===== config.mk =====
export PLATFORM = ihp-sg13g2
export DESIGN_NAME = lcd_text_sequencer_flat
export DESIGN_NICKNAME = d
export VERILOG_FILES = /design/src/rtl/lcd_text_sequencer_pkg.sv /design/src/rtl/lcd_text_sequencer_if.sv /design/src/rtl/lcd_text_sequencer.sv /design/src/flat_wrapper.sv
export SDC_FILE = /design/constraint.sdc
export NUM_CORES = 1
export LEC_CHECK = 0
export BUFFER_PORTS_ARGS = -buffer_cell sg13g2_buf_2
export CORE_MARGIN = 22
export CORE_UTILIZATION = 52
export CTS_CLUSTER_SIZE = 7
export DETAILED_ROUTE_END_ITERATION = 6
export PLACE_DENSITY = 0.8
export RECOVER_POWER = 50
export SLEW_MARGIN = 0
export SYNTH_ARGS = -nofsm -noshare
export SYNTH_HDL_FRONTEND = slang
export SYNTH_SLANG_ARGS = --single-unit

===== constraint.sdc =====
create_clock -name clk -period 1.1 [get_ports clk]
set_input_delay 0.055 -clock clk [delete_from_list [all_inputs] [get_ports clk]]
set_output_delay 0.055 -clock clk [all_outputs]
set_load 0.02 [all_outputs]

===== src/rtl/lcd_text_sequencer_pkg.sv =====
// Shared definitions for the LCD text sequencer: FSM state encoding,
// HD44780-style command constants and screen geometry.
package lcd_pkg;

    typedef enum logic [2:0] {
        S_IDLE = 3'd0,
        S_CMD  = 3'd1,
        S_ADDR = 3'd2,
        S_WAIT = 3'd3,
        S_DATA = 3'd4,
        S_DONE = 3'd5
    } state_t;

    localparam logic [7:0] LCD_CMD_SET_DDRAM = 8'h80;
    localparam logic [7:0] LCD_LINE1_OFFSET  = 8'h40;
    localparam logic [7:0] LCD_BLANK         = 8'h20;

    localparam int LCD_CHARS_PER_LINE = 16;
    localparam int LCD_NUM_LINES      = 2;

    // Unprogrammed BRAM bytes read as zero; show them as spaces.
    function automatic logic [7:0] blank_fill(input logic [7:0] raw);
        logic [7:0] result;
        if (raw == 8'h00) begin
            result = LCD_BLANK;
        end else begin
            result = raw;
        end
        return result;
    endfunction

endpackage


===== src/rtl/lcd_text_sequencer_if.sv =====
// BRAM read port plus LCD byte-writer valid/ready channel used by the sequencer.
interface lcd_text_sequencer_if #(
    parameter int ADDR_W = 11,
    parameter int DATA_W = 8
);
    logic [ADDR_W-1:0] mem_addr;
    logic [DATA_W-1:0] mem_data;
    logic              lcd_valid;
    logic              lcd_rs;
    logic [DATA_W-1:0] lcd_data;
    logic              lcd_ready;

    modport master (
        output mem_addr,
        output lcd_valid,
        output lcd_rs,
        output lcd_data,
        input  mem_data,
        input  lcd_ready
    );

    modport slave (
        input  mem_addr,
        input  lcd_valid,
        input  lcd_rs,
        input  lcd_data,
        output mem_data,
        output lcd_ready
    );
endinterface


===== src/rtl/lcd_text_sequencer.sv =====
// Streams one 2x16 screen from character BRAM to the LCD byte writer:
// a Set-DDRAM-Address command per line followed by 16 character bytes.
module lcd_text_sequencer
    import lcd_pkg::*;
#(
    parameter int               ADDR_W         = 11,
    parameter int               DATA_W         = 8,
    parameter int               CHARS_PER_LINE = 16,
    parameter logic [ADDR_W-1:0] BASE_ADDR     = 11'h000
) (
    input  logic                 clk,
    input  logic                 reset,
    input  logic                 start,
    input  logic [1:0]           page,
    lcd_text_sequencer_if.master bus,
    output logic                 busy,
    output logic                 done
);

    localparam int COL_W = $clog2(CHARS_PER_LINE);

    state_t              state_r, state_s;
    logic [1:0]          page_r, page_s;
    logic                line_r, line_s;
    logic [COL_W-1:0]    col_r, col_s;
    logic [ADDR_W-1:0]   mem_addr_r, mem_addr_s;
    logic                lcd_valid_r, lcd_valid_s;
    logic                lcd_rs_r, lcd_rs_s;
    logic [DATA_W-1:0]   lcd_data_r, lcd_data_s;
    logic                busy_r, busy_s;
    logic                done_r, done_s;
    logic                xfer_s;
    logic                last_col_s;

    // Address arithmetic wraps at ADDR_W bits by construction.
    function automatic logic [ADDR_W-1:0] char_addr(input logic [1:0] pg,
                                                    input logic ln,
                                                    input logic [COL_W-1:0] cl);
        return BASE_ADDR + ADDR_W'({pg, ln, cl});
    endfunction

    assign xfer_s     = lcd_valid_r & bus.lcd_ready;
    assign last_col_s = (col_r == COL_W'(CHARS_PER_LINE - 1));

    // Next-state and next-output logic; every output is registered below.
    always_comb begin
        state_s     = state_r;
        page_s      = page_r;
        line_s      = line_r;
        col_s       = col_r;
        mem_addr_s  = mem_addr_r;
        lcd_valid_s = lcd_valid_r;
        lcd_rs_s    = lcd_rs_r;
        lcd_data_s  = lcd_data_r;
        busy_s      = busy_r;
        done_s      = 1'b0;

        case (state_r)
            S_IDLE: begin
                if (start) begin
                    page_s      = page;
                    line_s      = 1'b0;
                    state_s     = S_CMD;
                    lcd_valid_s = 1'b1;
                    lcd_rs_s    = 1'b0;
                    lcd_data_s  = DATA_W'(LCD_CMD_SET_DDRAM);
                    busy_s      = 1'b1;
                end else begin
                    state_s = S_IDLE;
                end
            end
            S_CMD: begin
                if (xfer_s) begin
                    col_s       = {COL_W{1'b0}};
                    mem_addr_s  = char_addr(page_r, line_r, {COL_W{1'b0}});
                    lcd_valid_s = 1'b0;
                    state_s     = S_ADDR;
                end else begin
                    state_s = S_CMD;
                end
            end
            S_ADDR: begin
                state_s = S_WAIT;
            end
            S_WAIT: begin
                lcd_data_s  = DATA_W'(blank_fill(8'(bus.mem_data)));
                lcd_rs_s    = 1'b1;
                lcd_valid_s = 1'b1;
                state_s     = S_DATA;
            end
            S_DATA: begin
                if (xfer_s && !last_col_s) begin
                    col_s       = col_r + COL_W'(1);
                    mem_addr_s  = char_addr(page_r, line_r, col_r + COL_W'(1));
                    lcd_valid_s = 1'b0;
                    state_s     = S_ADDR;
                end else if (xfer_s && !line_r) begin
                    line_s      = 1'b1;
                    lcd_valid_s = 1'b1;
                    lcd_rs_s    = 1'b0;
                    lcd_data_s  = DATA_W'(LCD_CMD_SET_DDRAM | LCD_LINE1_OFFSET);
                    state_s     = S_CMD;
                end else if (xfer_s) begin
                    lcd_valid_s = 1'b0;
                    done_s      = 1'b1;
                    state_s     = S_DONE;
                end else begin
                    state_s = S_DATA;
                end
            end
            S_DONE: begin
                busy_s  = 1'b0;
                state_s = S_IDLE;
            end
            default: begin
                state_s     = S_IDLE;
                lcd_valid_s = 1'b0;
                busy_s      = 1'b0;
            end
        endcase
    end

    // State, counters and registered outputs.
    always_ff @(posedge clk or posedge reset) begin
        if (reset) begin
            state_r     <= S_IDLE;
            page_r      <= 2'b00;
            line_r      <= 1'b0;
            col_r       <= {COL_W{1'b0}};
            mem_addr_r  <= {ADDR_W{1'b0}};
            lcd_valid_r <= 1'b0;
            lcd_rs_r    <= 1'b0;
            lcd_data_r  <= {DATA_W{1'b0}};
            busy_r      <= 1'b0;
            done_r      <= 1'b0;
        end else begin
            state_r     <= state_s;
            page_r      <= page_s;
            line_r      <= line_s;
            col_r       <= col_s;
            mem_addr_r  <= mem_addr_s;
            lcd_valid_r <= lcd_valid_s;
            lcd_rs_r    <= lcd_rs_s;
            lcd_data_r  <= lcd_data_s;
            busy_r      <= busy_s;
            done_r      <= done_s;
        end
    end

    assign bus.mem_addr  = mem_addr_r;
    assign bus.lcd_valid = lcd_valid_r;
    assign bus.lcd_rs    = lcd_rs_r;
    assign bus.lcd_data  = lcd_data_r;
    assign busy          = busy_r;
    assign done          = done_r;

endmodule


===== src/flat_wrapper.sv =====
// flat-port wrapper written by rule: the top's interface ports become plain ports
module lcd_text_sequencer_flat import lcd_pkg::*;
#(
    parameter int               ADDR_W         = 11,
    parameter int               DATA_W         = 8,
    parameter int               CHARS_PER_LINE = 16,
    parameter logic [ADDR_W-1:0] BASE_ADDR     = 11'h000
)
  (clk, reset, start, page, busy, done, bus_mem_addr, bus_lcd_valid, bus_lcd_rs, bus_lcd_data, bus_mem_data, bus_lcd_ready);
  lcd_text_sequencer_if #(.ADDR_W(ADDR_W), .DATA_W(DATA_W)) bus_i ();
  input  logic clk;
  input  logic reset;
  input  logic start;
  input  logic [1:0] page;
  output logic busy;
  output logic done;
  output wire logic [$bits(bus_i.mem_addr)-1:0] bus_mem_addr;
  output wire logic [$bits(bus_i.lcd_valid)-1:0] bus_lcd_valid;
  output wire logic [$bits(bus_i.lcd_rs)-1:0] bus_lcd_rs;
  output wire logic [$bits(bus_i.lcd_data)-1:0] bus_lcd_data;
  input wire logic [$bits(bus_i.mem_data)-1:0] bus_mem_data;
  input wire logic [$bits(bus_i.lcd_ready)-1:0] bus_lcd_ready;
  assign bus_mem_addr = bus_i.mem_addr;
  assign bus_lcd_valid = bus_i.lcd_valid;
  assign bus_lcd_rs = bus_i.lcd_rs;
  assign bus_lcd_data = bus_i.lcd_data;
  assign bus_i.mem_data = bus_mem_data;
  assign bus_i.lcd_ready = bus_lcd_ready;
  lcd_text_sequencer #(.ADDR_W(ADDR_W), .DATA_W(DATA_W), .CHARS_PER_LINE(CHARS_PER_LINE), .BASE_ADDR(BASE_ADDR)) u_core (.clk(clk), .reset(reset), .start(start), .page(page), .bus(bus_i), .busy(busy), .done(done));
endmodule

Yosys cells after proc, flatten, opt, wreduce, memory -nomap -nowiden. Index checks and enable logic that the tools add are counted. Widths: inputs -> output; s select.

Add/sub/neg operators: 1. Eq/ne operators: 11. Reduce and logical (&&, ||, !) cells: 17. Bitwise operators: 3. Multiplexer cells: 34.

Operators by type and width (number): $mux 8 (4); $pmux 8 s3 (1); $mux 11 (2); $pmux 11 s2 (1); $mux 1 (15); $pmux 3 s5 (1); $logic_not 8->1 (1); $mux 4 (2); $pmux 4 s2 (1); $reduce_and 4->1 (2); $eq 3x2->1 const B (2); $eq 3x3->1 const B (2); $mux 3 (2); $ne 2x1->1 const B (3); $reduce_and 2->1 (3); $pmux 1 s5 (1); $add 4x1->4 const B (1); $eq 4x4->1 const B (1); $ne 2x2->1 const B (2); $pmux 1 s2 (2); $reduce_bool 2->1 (2); $reduce_or 4->1 (1); $eq 3x1->1 const B (1); $logic_not 3->1 (1); 9 further kinds (12).

Output and inout port bits: 23. Bits of input ports: 14. Word-level logic and storage cells: 76. Register bits: 33.

Longest topological paths before layout.
Depth after elaboration: 5. Gate-level depth with buffers: 7. Depth with buffers taken out: 4.

Worst setup path after synthesis. No wires, ideal clock.

Path kind: reg-to-reg. Start point: register u_core.lcd_valid_r (netlist: u_core.bus.lcd_valid). End point: register u_core.lcd_data_r[7] (netlist: u_core.bus.lcd_data[7]). Required time: 0.985 ns. Setup slack: 0.109 ns. Stages on the path, launching flop included: 6. Library setup time: 0.115 ns. Arrival time: 0.876 ns. Cell sequence: dfrbpq_1 > nand2_2 > or4_1 > a221oi_1 > buf_2 > or2_1.

Longest elaborated chain between the ends: 4. Elaborated cells between the ends (all ways): 6.

RTL lines: start, declared (RTL line lcd_text_sequencer.sv:27) `logic lcd_valid_r, lcd_valid_s;`; start signal, assigned (RTL line lcd_text_sequencer.sv:142) `lcd_valid_r <= lcd_valid_s;`; $and 1x1->1 (*) (RTL line lcd_text_sequencer.sv:42) `assign xfer_s = lcd_valid_r & bus.lcd_ready;`; $logic_and 1x1->1, on equally long branches (RTL line lcd_text_sequencer.sv:92, lcd_text_sequencer.sv:97); $ne 2x2->1 (no line) or $ne 2x1->1 (tied branches); $reduce_and 4->1 (no line) (*); end signal, assigned (RTL line lcd_text_sequencer.sv:133) `lcd_data_r <= {DATA_W{1'b0}};`; end signal, assigned (RTL line lcd_text_sequencer.sv:144) `lcd_data_r <= lcd_data_s;`; end, declared (RTL line lcd_text_sequencer.sv:29) `logic [DATA_W-1:0] lcd_data_r, lcd_data_s;`.

Every way passes the cells marked *; elsewhere a longest branch is shown, timed or not. A chain may end at the register's enable or synchronous reset.

Final worst setup path. Ends and elaborated chain as after synthesis.

==> results.json <==
{
  "fin_crit_sh_pct": 92.5,
  "grt_pass1_vias": 1136,
  "finalInstanceArea_um2": 2750,
  "post_drt_wl_per_cell_um": 23.8,
  "cap_viol_max_count": 0,
  "grt_util_all_layers_pct": 5.38,
  "hold_viol": 0,
  "synthCells": 136,
  "grt_pass1_wl_um": 7080,
  "cp_data_required_time_ps": 1190,
  "cp_num_buf_inv": 1,
  "syn_avg_cell_area_um2": 16.9,
  "insertion_delay_ps": 200,
  "cpPeakStageDelay_ps": 230,
  "grt_overflow": 0,
  "dr.first_iter.drc_count": 101,
  "p_total_mw": 1.55,
  "crit_path_end_kind": "flop",
  "p_leak_nw": 109,
  "area_growth_pct": 19.4,
  "r2r_setup_slack_ps": 80,
  "ant_nets": 0,
  "cp_data_arrival_time_ps": 1100,
  "taps": 0,
  "routed_via_density": 5.79,
  "htree_levels": 2,
  "crit_chain": "nand2_2 -> or4_1 -> a221oi_1 -> buf_2 -> or2_1",
  "ir_worst_vdd_v": 0.00414,
  "synth_area_um2": 2300,
  "path_clk_slew_ps": 70,
  "cp-start-kind": "flop",
  "grt_max_degree": 9,
  "wl_um": 4540,
  "drv_fanout": 0,
  "num_rows": 17,
  "tightest_slew_ps": 251,
  "antenna_found_initial": 0,
  "p_per_area_nw_per_um2": 566,
  "status": "finished clean",
  "hold_ws_ps": 20.5,
  "fin_nets": 204,
  "dr.pass1.iters": 4,
  "worstSetupPathType": "flop to flop",
  "chipHeight_um": 110,
  "synth_top_area_share_pct": 53.3,
  "p_int_mw": 1.32,
  "p_switching_mw": 0.232,
  "root_buffer": "buf_2",
  "io_buffers": 32,
  "synth_seq_cells": 25,
  "synthTopCellsByArea": "dfrbpq_1, mux2_1, a21oi_1",
  "cts_buffer_depth": 2,
  "combinationalPowerShare_pct": 4.6,
  "dpl_cell_area_um2": 2650,
  "initial_core_util_pct": 54.0,
  "path_delay_family": "simple AND/OR/NAND/NOR gates",
  "max_slew_margin_pct": 90.0,
  "p_sw_share_pct": 15.0,
  "cts.sinks": 25,
  "hold_buffers": 0,
  "finalNonFillerCells": 191,
  "io_pins": 37,
  "fin_skew_ps": 7.37,
  "min_period_ps": 1020,
  "ys_types": 30,
  "p_clk_share_pct": 18.1,
  "drive_above_1_share_pct": 20.4,
  "die_w_um": 110,
  "synth_area_leader_cell": "dfrbpq_1",
  "hold_class": "primary input to flop",
  "antenna_cells": 0,
  "gp_congestion": 0.500,
  "cts_tree": "done",
  "slowest_stage": "dfrbpq_1",
  "hpwl_um": 3700,
  "final-setup-viol-count": 0,
  "drcViolationCount": 0,
  "die_area_um2": 12200,
  "yosysSeqAreaShare_pct": 53.3,
  "design.core.area_um2": 4260,
  "drv_slew": 0,
  "ys_warn_count": 1,
  "place_inst": 181,
  "via_count": 1106,
  "cts_inserted_buffers": 5,
  "worstPathMaxFanout": 8,
  "seqPwrFrac_pct": 77.2,
  "timing.fmax_mhz": 983
}
per-stage QoR:
step / util (%) / setup TNS [ps] / setup slack [ps]
2_1_floorplan: - / 0 / 109
3_3_place_gp: 62.4 / 0 / 46.2
3_5_place_dp: 62.4 / -12.5 / -7.90
4_1_cts: 63.8 / 0 / 9.86
5_1_grt: 64.5 / -25.6 / -13.6
6_report: 64.5 / 0 / 82.8
power by group through the flow:
stage | clock (mW) | combinational, mW | sequential (mW)
finish | 0.281 | 0.0722 | 1.20
global route | 0.323 | 0.0794 | 1.20
floorplan | 0 | 0.0288 | 1.23
CTS | 0.289 | 0.0755 | 1.20
global placement | 0 | 0.0736 | 1.22
detailed placement | 0 | 0.0744 | 1.22
cells in the mapped netlist, drive strengths merged:
master and number:
a221oi 1, mux2 7, or4 2, and3 2, nand3 2, o21ai 12
nor3 6, nand3b 1, a22oi 5, nor2b 3, nand2b 4, nand2 16
nand4 1, nor2 9, tielo 1, buf 10, a21o 2, and2 1
a21oi 13, or2 3, dfrbpq 25, nor4 1, inv 9
final cells by class:
type,count,area [µm²]
Tie cell,4,29.0
Clock inverter,3,16.3
Inverter,9,49.0
Fill cell,223,1510
Multi-Input combinational cell,91,924
Sequential cell,25,1230
Clock buffer,5,45.4
Timing Repair Buffer,54,454
worst register-to-register path, stage delays in order, from the launching register on:
cell and delay (ps):
dfrbpq_1 230, nand2_2 100, or4_1 180, a221oi_1 150
buf_2 150, or2_1 90
registers in the layout, summed over array words and instances (netlist names), 2 cells and up:
register             cells
u_core.col_r             3
u_core.state_r           3
u_core.bus.lcd_data      8
u_core.bus.mem_addr      4
u_core.page_r            2
logic make-up after synthesis:
| kind of cell | after synthesis | synth area share [%] |
|---|---|---|
| DFF | 25 | 53.3 |
| muxes | 7 | 5.53 |
| and+or+nand+nor | 51 | 20.4 |
| buffers and inverters | 19 | 6.55 |
| AOI/OAI and AO/OA | 33 | 14.0 |
| other | 1 | 0.316 |
per-layer routing:
| layer | GRT usage [%] | vias to the layer above | routed length (µm) |
|---|---|---|---|
| Metal5 | 0 | - | 0 |
| Metal3 | 8.26 | 24 | 1960 |
| Metal4 | 0.318 | 0 | 162 |
| Metal2 | 13.7 | 498 | 2420 |
| Metal1 | - | 584 | - |
cell usage in the layout, fill, tap and decap left out, drive strengths merged, types with 2 or more instances in the layout:
master | netlist | final
a22oi | 5 | 5
a21oi | 13 | 13
and3 | 2 | 2
nor2b | 3 | 3
tielo | 1 | 4
mux2 | 7 | 7
nor2 | 9 | 9
a21o | 2 | 2
inv | 9 | 12
or2 | 3 | 3
buf | 10 | 59
dfrbpq | 25 | 25
o21ai | 12 | 12
nand3 | 2 | 2
nor3 | 6 | 6
nand2b | 4 | 4
or4 | 2 | 2
nand2 | 16 | 16
repair_timing:
| item | CTS | global route |
|---|---|---|
| setup buffers | 0 | 2 |
| endpoints found under the setup margin | 0 | 14 |
| resized for setup | 0 | 4 |
final timing paths:
kind	cells past startpoint	endpoint	from
min	3	u_core.bus.lcd_data[3]	bus_mem_data[3]
min in group asynchronous	2	u_core.bus.mem_addr[6]	reset
max reg2reg	5	u_core.bus.lcd_data[7]	u_core.bus.lcd_valid
max in group asynchronous	3	u_core.state_r[2]	reset
max	5	u_core.bus.lcd_data[7]	u_core.bus.lcd_valid
min reg2reg	2	u_core.bus.lcd_rs	u_core.bus.lcd_rs
No activity file was read; power rests on OpenSTA's default activity.
